## src/rtl/booth_mult.sv

```systemverilog
// Sequential radix-2 Booth signed multiplier: WIDTH iterations per product,
// start/done handshake shared with the restoring divider.
module booth_mult #(
  parameter int WIDTH = 8
) (
  input  logic             clk,
  input  logic             rst,
  input  logic             start,
  input  logic [WIDTH-1:0] inbus1,
  input  logic [WIDTH-1:0] inbus2,
  output logic [WIDTH-1:0] outbus_hi,
  output logic [WIDTH-1:0] outbus_lo,
  output logic             busy,
  output logic             done,
  output logic             ovr
);
  localparam int CW = $clog2(WIDTH + 1);
  localparam logic [CW-1:0] LAST = CW'(WIDTH - 1);

  typedef enum logic [1:0] {IDLE, RUN, FIN} state_t;

  state_t           state_q, state_d;
  logic [WIDTH:0]   m_q, m_d;
  logic [WIDTH:0]   a_q, a_d;
  logic [WIDTH-1:0] q_q, q_d;
  logic             qm1_q, qm1_d;
  logic [CW-1:0]    cnt_q, cnt_d;
  logic [WIDTH-1:0] hi_q, hi_d, lo_q, lo_d;
  logic             ovr_q, ovr_d, busy_q, busy_d, done_q, done_d;

  // One Booth step: conditional add/sub, then arithmetic shift of {A,Q,q_m1}
  logic [WIDTH:0]     sum, a_sh;
  logic [WIDTH-1:0]   q_sh;
  logic [2*WIDTH-1:0] prod;
  logic [WIDTH:0]     top;

  always_comb begin
    sum = a_q;
    case ({q_q[0], qm1_q})
      2'b01:   sum = a_q + m_q;
      2'b10:   sum = a_q - m_q;
      default: sum = a_q;
    endcase
    a_sh = {sum[WIDTH], sum[WIDTH:1]};
    q_sh = {sum[0], q_q[WIDTH-1:1]};
    prod = {a_sh[WIDTH-1:0], q_sh};
    top  = prod[2*WIDTH-1:WIDTH-1];
  end

  always_comb begin
    state_d = state_q;
    m_d     = m_q;
    a_d     = a_q;
    q_d     = q_q;
    qm1_d   = qm1_q;
    cnt_d   = cnt_q;
    hi_d    = hi_q;
    lo_d    = lo_q;
    ovr_d   = ovr_q;
    busy_d  = busy_q;
    done_d  = 1'b0;
    case (state_q)
      RUN: begin
        a_d   = a_sh;
        q_d   = q_sh;
        qm1_d = q_q[0];
        cnt_d = cnt_q + 1'b1;
        if (cnt_q == LAST) begin
          state_d = FIN;
          busy_d  = 1'b0;
          done_d  = 1'b1;
          hi_d    = prod[2*WIDTH-1:WIDTH];
          lo_d    = prod[WIDTH-1:0];
          ovr_d   = ~((&top) | ~(|top));
        end
      end
      FIN:     state_d = IDLE;
      default: state_d = IDLE;
    endcase
    // A start in FIN is accepted; the finishing done pulse is already on the outputs
    if (start && (state_q == IDLE || state_q == FIN)) begin
      state_d = RUN;
      m_d     = {inbus1[WIDTH-1], inbus1};
      a_d     = '0;
      q_d     = inbus2;
      qm1_d   = 1'b0;
      cnt_d   = '0;
      busy_d  = 1'b1;
    end
  end

  always_ff @(posedge clk or negedge rst) begin
    if (!rst) begin
      state_q <= IDLE;
      m_q     <= '0;
      a_q     <= '0;
      q_q     <= '0;
      qm1_q   <= 1'b0;
      cnt_q   <= '0;
      hi_q    <= '0;
      lo_q    <= '0;
      ovr_q   <= 1'b0;
      busy_q  <= 1'b0;
      done_q  <= 1'b0;
    end else begin
      state_q <= state_d;
      m_q     <= m_d;
      a_q     <= a_d;
      q_q     <= q_d;
      qm1_q   <= qm1_d;
      cnt_q   <= cnt_d;
      hi_q    <= hi_d;
      lo_q    <= lo_d;
      ovr_q   <= ovr_d;
      busy_q  <= busy_d;
      done_q  <= done_d;
    end
  end

  assign outbus_hi = hi_q;
  assign outbus_lo = lo_q;
  assign ovr       = ovr_q;
  assign busy      = busy_q;
  assign done      = done_q;
endmodule

```

## config.mk

```make
export PLATFORM = asap7
export DESIGN_NAME = booth_mult
export DESIGN_NICKNAME = d
export VERILOG_FILES = /design/src/rtl/booth_mult.sv
export SDC_FILE = /design/constraint.sdc
export NUM_CORES = 1
export LEC_CHECK = 0
export BUFFER_PORTS_ARGS = -buffer_cell BUFx4_ASAP7_75t_R
export CAP_MARGIN = 20
export CORE_MARGIN = 1.2
export CORE_UTILIZATION = 30
export CORNER = TC
export DETAILED_ROUTE_END_ITERATION = 10
export PLACE_DENSITY = 0.47
export REMOVE_ABC_BUFFERS = 1
export SLEW_MARGIN = 40
export SYNTH_ARGS = -nofsm -noshare
export SYNTH_HDL_FRONTEND = slang
export SYNTH_SLANG_ARGS = --single-unit
```

## constraint.sdc

```tcl
# times in ps, capacitances in fF
create_clock -name clk -period 622 [get_ports clk]
set_input_delay 93.3 -clock clk [delete_from_list [all_inputs] [get_ports clk]]
set_output_delay 93.3 -clock clk [all_outputs]
set_load 3 [all_outputs]
```

* Word-level counts from Yosys, hierarchy flattened
Cells that the tools add are included.
** Cells by class
- Add/subtract/negate cells :: 3
- Equal/unequal tests :: 6
- Muxes and demuxes :: 17
- Bitwise gates (word level) :: 3
- Reduce and logical (&&, ||, !) cells :: 9
** Operators with widths (count)
- $mux 9 :: 2
- $pmux 9 s2 :: 1
- $mux 8 :: 2
- $add 9x9->9 :: 1
- $reduce_and 9->1 :: 1
- $reduce_or 9->1 :: 1
- $sub 9x9->9 :: 1
- $mux 4 :: 2
- $mux 1 :: 7
- $mux 2 :: 3
- $add 4x1->4 const B :: 1
- $eq 2x1->1 const B :: 2
- $eq 2x2->1 const B :: 2
- $eq 4x3->1 const B :: 1
- $reduce_and 2->1 :: 2
- $reduce_bool 2->1 :: 2
- $ne 3x3->1 const B :: 1
- $logic_not 2->1 :: 1
- $not 1->1 :: 2
- $logic_and 1x1->1 :: 1
- $logic_or 1x1->1 :: 1
- $or 1x1->1 :: 1
** Word-level totals
- Register bits after elaboration :: 51
- Output and inout bits :: 19
- Word-level logic and storage cells :: 49

* Depth between registers and ports, before layout
Gate-level depths: netlist (run 1).
- Depth in word-level cells :: 6
- Gate-level depth with buffers :: 14
- Depth with buffers taken out :: 13

* Worst setup path before layout (run 1)
OpenSTA, ideal clock, no wires.
- Path kind :: reg2reg
- Start point :: register q_q[0]
- End point :: register ovr_q, in the netlist ovr
- Library setup time :: 8.5 ps
- Arrival time :: 480.1 ps
- Slack :: 133.4 ps
- Cell stages (with the launch flop) :: 15
- Cell sequence :: DFFASRHQNx1 -> BUFx6f -> INVx5 -> AO21x1 -> XNOR2x2 -> FAx1 -> FAx1 -> AO21x1 -> AO22x1 -> NAND3x1 -> AND2x2 -> XNOR2x2 -> OR5x1 -> OR4x1 -> OA211x2
** On the way
- Cells in the longest elaborated chain, start to end :: 6
** Ends and longest elaborated chain
- from (decl) :: line 25 : logic [WIDTH-1:0] q_q, q_d;
- from (signal assigned) :: line 109 : q_q <= q_d;
- $eq 2x2->1 / $eq 2x1->1 (equally long branches) :: line 39 : case ({q_q[0], qm1_q})
- $pmux 9 s2 * :: line 39
- $reduce_or 9->1 :: line 74 : ovr_d = ~((&top) | ~(|top));
- $not 1->1 :: line 74
- $or 1x1->1 * :: line 74
- $not 1->1 * :: line 74
- to (signal assigned) :: line 114 : ovr_q <= ovr_d;
- to (decl) :: line 29 : logic ovr_q, ovr_d, busy_q, busy_d, done_q, done_d;
Mark *: on every way between the ends. The rest lies on a longest branch, timed or not.
A chain may end at the register's enable or synchronous reset.

* Worst setup path in the final report (run 1)
Ends and elaborated chain as after synthesis.

==> results.cfg, run 1 <==
[global_route]
grt_max_degree = 51
grt_pass1_vias = 2977
grt-ovfl-total = 0
grt_pass1_wl_um = 1470
track_usage_pct = 5.24

[route]
drt-total-wl_um = 905
vias = 3191
drtIter0Drc = 92
wl_m3_um = 412
drc_errors = 0
m4_length_um = 52
vias_per_cell = 6.43
m2_length_um = 415
first_pass_iters = 3
ant_nets = 0
wl_per_cell_um = 1.82

[cts]
clkLatencyLatePin_ps = 59
cts_sinks = 50
clock_path_buffers = 2
cts_made_buffers = 5
cts_hold_buf = 0
htree_levels = 2
cts_setup_buffers = 0
cts_resized = 0
cts_tree = built
root_buffer = BUFx4
clkTransAtPathRegs_ps = 29

[min_path]
hold_path_class = input pin to async pin

[finish]
nNetsFinal = 426
area_delta_synth_final_pct = 17.7
nFillCells = 757
layout.area.seq_um2 = 19.0
utilization_pct = 36.3
drive_gt1_share_pct = 30.3
multi_input_area_um2 = 23.8
n_antenna_cell = 0

[synthesis]
netlist_top_cells_area = DFFASRHQNx1 41%, AO21x1 5.9%, NOR2x1 5.7%
synth_top_area_cell = DFFASRHQNx1
yosysSeqAreaShare_pct = 41.1
netlist_area_um2 = 46.1
netlist.area_leader.share_pct = 41.1
synth_cells = 325
ys_ff_latch = 50
synth_area_per_cell_um2 = 0.142
ys_types = 44
ys.warnings.count = 1

[place]
gp_congestion = 0.534
numPortBuffers = 37
dpl.hpwl_um = 655

[critical_path]
cp_data_required_time_ps = 678
cp_slowest_stage_delay_ps = 97
slowest_stage = DFFASRHQNx1
critPathTopFamily = compound AO/OA/AOI/OAI gates
crit_path_max_fanout = 8
cp-end-kind = flop
rrSetupSlack_ps = 93
worst-setup-path-type = flop to flop
startpoint_type = flop
worstPathArrival_ps = 585
crit_chain = INVx5 -> AO21x1 -> XNOR2x2 -> FAx1 -> FAx1 -> AO21x1 -> AO22x1 -> NAND3x1 -> AND2x2 -> XNOR2x2 -> OR5x1 -> OR4x1 -> OA211x2
cp_num_buf_inv = 1

[floorplanning]
die_area_um2 = 219
fp.coreArea_um2 = 150
die_y_um = 14.8
die_x_um = 14.8
start_util_pct = 30.8
io_pins = 38
num_rows = 45

[timing]
skew_ps = 4.27
rsz0062_at_grt = false
final_hold_viol_count = 0
finalSetupViolations = 0
finalCritPeriodShare_pct = 85.1
finalMaxSlewViolations = 0
fin_crit_ps = 529
max_slew_margin_pct = 59.4
tightest_slew_ps = 130
fin_tns_setup_ps = 0
fmax_mhz = 1890

[run_status]
status = finished clean

[flow_run]
maxCapViolations = 0
[final timing paths]
path                           start      endpoint  cells after the start
max                           q_q[0]           ovr                     13
min in group clk           inbus1[0]        m_q[0]                      2
max in group asynchronous        rst        m_q[6]                      1
min                              rst  outbus_lo[5]                      1
max reg2reg                   q_q[0]           ovr                     13
min reg2reg                   a_q[2]        a_q[2]                      1
[cells in the mapped netlist, drive strengths merged]
master	instances
OA31	1
TIEHI	1
AO31	3
DFFASRHQN	50
AND4	4
OAI22	8
AOI21	1
XOR2	7
AO33	1
OA211	6
AO221	11
BUF	15
OR5	2
NAND3	2
FA	2
OAI21	5
XNOR2	11
AO32	2
OR4	3
OA33	1
NOR3	3
AND5	2
NOR2	30
OR3	15
NAND2	14
AND3	9
OR2	8
AO21	33
AO22	2
OA21	14
AND2	15
MAJ	1
INV	43
[cells in the final DEF, fill, tap and decap left out, types with 14 or more instances in the layout]
master | Yosys | final
INVx1 | 42 | 42
NOR2x1 | 30 | 30
AND2x2 | 15 | 15
BUFx4 | 0 | 42
NAND2x1 | 14 | 14
DFFASRHQNx1 | 50 | 50
OA21x2 | 14 | 14
AO21x1 | 31 | 31
TIEHIx1 | 1 | 50
OR3x1 | 14 | 14
[per-stage QoR]
step / cells / instance area (µm²) / hold WS, ps / setup WS [ps]
after floorplan: 359 / 46.9 / 61.0 / 114
after global placement: 488 / 53.4 / 67.5 / 99.5
after detailed placement: 488 / 53.4 / 65.5 / 95.8
after CTS: 496 / 54.3 / 53.1 / 93.3
after global routing: 496 / 54.3 / 51.5 / 77.2
final: 496 / 54.3 / 51.5 / 92.6
[metal layers]
layer | GRT usage [%] | part of all wire, % | vias to the layer above
M2 | 13.0 | 46 | 1850
M5 | 1.15 | 2.8 | 0
M6 | 0 | 0 | 0
M3 | 9.80 | 46 | 104
M1 | - | - | 1215
M4 | 1.65 | 5.7 | 22
M7 | 0 | 0 | -
[state kept, by name, indices dropped and copies added, names as in the netlist]
register and count:
a_q 8, m_q 8, outbus_hi 8, outbus_lo 8, q_q 8, cnt_q 4, state_q 2, busy 1
done 1, ovr 1, qm1_q 1
[cell type report]
| cell class | count | area share, % |
|---|---|---|
| tie cells | 50 | 4.03 |
| repair buffers | 39 | 7.28 |
| multi-input cells | 216 | 43.8 |
| clock buffers | 6 | 1.26 |
| clock inverters | 2 | 0.269 |
| inverters | 43 | 3.57 |
| flip-flops and latches | 50 | 34.9 |
| well taps | 90 | 4.84 |
[logic make-up (layout without fill, tap and decap cells)]
kind of cell	count (synthesis)	after routing	share of synthesized area [%]
compound gates	88	88	22.2
other cells	1	50	0.0948
buf+inv	58	90	7.24
flops	50	50	41.1
fa+ha+maj	3	3	1.17
xor+xnor	18	18	6.29
simple gates	107	107	21.9
Power of run 1 is left out: the tool's default activity adds up to more than one toggle a clock period on the data nets, which glitch-free logic cannot reach.
==> run 2, diff against run 1 <==
--- a/config.mk
+++ b/config.mk
@@ -8,10 +8,10 @@
 export BUFFER_PORTS_ARGS = -buffer_cell BUFx4_ASAP7_75t_R
 export CAP_MARGIN = 20
 export CORE_MARGIN = 1.2
-export CORE_UTILIZATION = 30
+export CORE_UTILIZATION = 45
 export CORNER = TC
 export DETAILED_ROUTE_END_ITERATION = 10
-export PLACE_DENSITY = 0.47
+export PLACE_DENSITY = 0.65
 export REMOVE_ABC_BUFFERS = 1
 export SLEW_MARGIN = 40
 export SYNTH_ARGS = -nofsm -noshare
==> results.cfg, run 2 (synthesis results as in run 1) <==
[run_status]
status = finished clean

[critical_path]
cp_num_buf_inv = 1
critPathTopFamily = compound AO/OA/AOI/OAI gates
cp-end-kind = flop
cp_data_required_time_ps = 682
slowest_stage = DFFASRHQNx1
worstPathArrival_ps = 594
worst-setup-path-type = flop to flop
crit_path_max_fanout = 8
crit_chain = INVx5 -> AO21x1 -> XNOR2x2 -> FAx1 -> FAx1 -> AO21x1 -> AO22x1 -> NAND3x1 -> AND2x2 -> XNOR2x2 -> OR5x1 -> OR4x1 -> OA211x2
cp_slowest_stage_delay_ps = 103
startpoint_type = flop

[floorplanning]
die_x_um = 12.5
die_y_um = 12.5
fp.coreArea_um2 = 97.6
io_pins = 38
start_util_pct = 47.2
die_area_um2 = 157
num_rows = 36

[route]
wl_per_cell_um = 1.74
ant_nets = 0
drt-total-wl_um = 830
vias_per_cell = 6.68
drtIter0Drc = 115
vias = 3185
drc_errors = 0
first_pass_iters = 3

[timing]
fin_tns_setup_ps = 0
finalCritPeriodShare_pct = 85.9
fin_crit_ps = 534
tightest_slew_ps = 130
skew_ps = 8.00
fmax_mhz = 1870
max_slew_margin_pct = 59.5
finalSetupViolations = 0
finalMaxSlewViolations = 0
rsz0062_at_grt = false
final_hold_viol_count = 0

[cts]
clkTransAtPathRegs_ps = 56
root_buffer = BUFx2
cts_made_buffers = 5
cts_tree = built
htree_levels = 2
cts_sinks = 50
cts_resized = 0
clock_path_buffers = 2
cts_hold_buf = 0
cts_setup_buffers = 0
clkLatencyLatePin_ps = 62

[finish]
postLayoutCellArea_um2 = 53.6
drive_gt1_share_pct = 30.4
n_antenna_cell = 0
final_cell_mix = 50 x DFFASRHQNx1, 50 x TIEHIx1, 42 x INVx1, 37 x BUFx4
area_delta_synth_final_pct = 16.1
nNetsFinal = 425
final-instance-count-excl-fill = 477
utilization_pct = 54.9

[min_path]
hold_path_class = input pin to async pin

[global_route]
track_usage_pct = 6.65
grt_max_degree = 51
grt_pass1_vias = 2940
grt-ovfl-total = 0
grt_pass1_wl_um = 1370

[place]
gp_congestion = 0.541
dpl.hpwl_um = 602
numPortBuffers = 37
placedCellCount = 469
place_area_um2 = 52.8

[flow_run]
maxCapViolations = 0
## run 2: changes by cell type in the layout (fill, tap and decap cells not counted)
cell / previous run / this run
INVx5: 1 / 3
BUFx4: 42 / 37
INVx3: 2 / 0
AO21x2: 2 / 3
AO21x1: 31 / 30
INVx8: 0 / 1
BUFx3: 2 / 1
BUFx8: 1 / 0
BUFx2: 0 / 5
## run 2: stage by stage
step,hold WS [ps],worst slack (ps)
global placement,67.2,102
finish,40.6,87.7
floorplan,61.0,114
detailed placement,65.4,94.4
CTS,44.3,86.8
global route,40.0,66.8
## run 2: final cells by class
class / count / area, µm²
Fill cell: 533 / 44.1
Tie cell: 50 / 2.19
Clock inverter: 3 / 0.350
Tap cell: 72 / 2.10
Inverter: 43 / 1.94
Timing Repair Buffer: 38 / 3.86
Sequential cell: 50 / 19.0
Multi-Input combinational cell: 216 / 23.8
Clock buffer: 5 / 0.365
## run 2: metal layers
metal  wire length (µm)  global-route usage (%)  vias up
M2                  346                    16.0     1807
M3                  392                    13.0      142
M5                   23                    1.28        0
M6                    0                       0        0
M1                    -                       -     1213
M7                    0                       0        -
M4                   67                    2.26       23
## run 2: worst paths after layout
path                       slack [ps]  depth (start not counted)            to       from
max                                88                         13           ovr     q_q[0]
min                                41                          1  outbus_lo[5]        rst
max reg2reg                        88                         13           ovr     q_q[0]
min reg2reg                        65                          1        a_q[2]     a_q[2]
max in group asynchronous         536                          1        m_q[6]        rst
min in group clk                   51                          2        m_q[4]  inbus1[4]
Power of run 2 is left out for the same reason.
==> run 3, diff against run 2 <==
--- a/config.mk
+++ b/config.mk
@@ -12,6 +12,7 @@
 export CORNER = TC
 export DETAILED_ROUTE_END_ITERATION = 10
 export PLACE_DENSITY = 0.65
+export RECOVER_POWER = 100
 export REMOVE_ABC_BUFFERS = 1
 export SLEW_MARGIN = 40
 export SYNTH_ARGS = -nofsm -noshare
==> results.cfg, run 3 (synthesis results as in run 1) <==
[run_status]
status = finished clean

[global_route]
track_usage_pct = 6.65
grt-ovfl-total = 0
grt_pass1_wl_um = 1370
grt_max_degree = 51
grt_pass1_vias = 2940

[route]
first_pass_iters = 4
wl_per_cell_um = 1.73
vias = 3156
drtIter0Drc = 110
drc_errors = 0
vias_per_cell = 6.62
ant_nets = 0
drt-total-wl_um = 826

[finish]
area_delta_synth_final_pct = 16.0
drive_gt1_share_pct = 29.9
n_antenna_cell = 0
final-instance-count-excl-fill = 477
nNetsFinal = 425
nFillCells = 535
final_cell_mix = 50 x DFFASRHQNx1, 50 x TIEHIx1, 42 x INVx1, 36 x BUFx4, 31 x AO21x1

[timing]
max_slew_margin_pct = 28.1
fmax_mhz = 1870
finalCritPeriodShare_pct = 86.0
rsz0062_at_grt = false
finalSetupViolations = 0
fin_tns_setup_ps = 0
fin_crit_ps = 535
skew_ps = 8.39
finalMaxSlewViolations = 0
whs_ps = 51.1
final_hold_viol_count = 0
tightest_slew_ps = 230

[place]
placedCellCount = 469
gp_congestion = 0.541
numPortBuffers = 37
dpl.hpwl_um = 602

[critical_path]
cp_slowest_stage_delay_ps = 103
worstPathArrival_ps = 595
reg2reg_to = ovr
cp_data_required_time_ps = 682
crit_path_max_fanout = 8
setup.worst_path.start = q_q[0]
cp-end-kind = flop
r2r_cells = 13
rrSetupSlack_ps = 87
slowest_stage = DFFASRHQNx1
startpoint_type = flop
crit_chain = INVx5 -> AO21x1 -> XNOR2x2 -> FAx1 -> FAx1 -> AO21x1 -> AO22x1 -> OA211x2 -> OR2x2 -> OR3x1 -> AND3x1 -> OR4x1 -> OA211x2
endpoint = ovr
worst-setup-path-type = flop to flop
rr_startpoint = q_q[0]

[floorplanning]
die_area_um2 = 157
num_rows = 36
start_util_pct = 47.2
die_x_um = 12.5
fp.coreArea_um2 = 97.6
die_y_um = 12.5
io_pins = 38

[cts]
clock_path_buffers = 2
root_buffer = BUFx2
cts_setup_buffers = 0
cts_tree = built
clkTransAtPathRegs_ps = 57
cts_made_buffers = 5
htree_levels = 2
clkLatencyLatePin_ps = 62
cts_resized = 0
cts_hold_buf = 0
cts_sinks = 50

[min_path]
hold_path_class = input pin to flop

[flow_run]
maxCapViolations = 0
[run 3: cell types whose count changed in the layout (fill, tap and decap cells not counted)]
cell,change
BUFx2,+2
AND3x2,-1
AND3x1,+1
BUFx3,-1
AO21x1,+1
AO21x2,-1
BUFx4,-1
[run 3: worst min path at each step]
stage | startpoint | cells past startpoint | end
after global routing | inbus2[5] | 2 | q_q[5]
after floorplan | a_q[2] | 1 | a_q[2]
final | inbus2[5] | 2 | q_q[5]
after detailed placement | a_q[2] | 1 | a_q[2]
after CTS | rst | 1 | done
after global placement | a_q[2] | 1 | a_q[2]
[run 3: layout make-up]
class                   instances  area (µm²)  area share (%)
clock buffers                   5       0.365           0.682
well taps                      72        2.10            3.93
repair buffers                 38        3.82            7.14
tie cells                      50        2.19            4.09
flip-flops and latches         50        19.0            35.4
inverters                      43        1.94            3.63
multi-input cells             216        23.8            44.4
clock inverters                 3       0.350           0.654
[run 3: stage by stage]
step	cell area [µm²]	setup slack (ps)	utilization, %
2_1_floorplan	46.9	114	-
3_3_place_gp	52.8	102	54.1
3_5_place_dp	52.8	94.4	54.1
4_1_cts	53.6	86.8	54.9
5_1_grt	53.5	66.7	54.8
6_report	53.5	87.1	54.8
[run 3: critical path, delay by kind of cell, from the launching register on]
family | cells | cell delay [ps]
buffers and inverters | 1 | 22
xor gates and xnor gates | 1 | 38
and+or+nand+nor | 4 | 122
DFF | 1 | 103
adders and majority gates | 2 | 85
AOI/OAI and AO/OA | 5 | 162
[run 3: routing by layer]
metal | vias up | track usage, % | wire length [µm]
M2 | 1783 | 16.0 | 341
M7 | - | 0 | 0
M6 | 0 | 0 | 0
M5 | 0 | 1.28 | 24
M3 | 137 | 13.0 | 392
M4 | 23 | 2.26 | 68
M1 | 1213 | - | -
Power of run 3 is left out for the same reason.
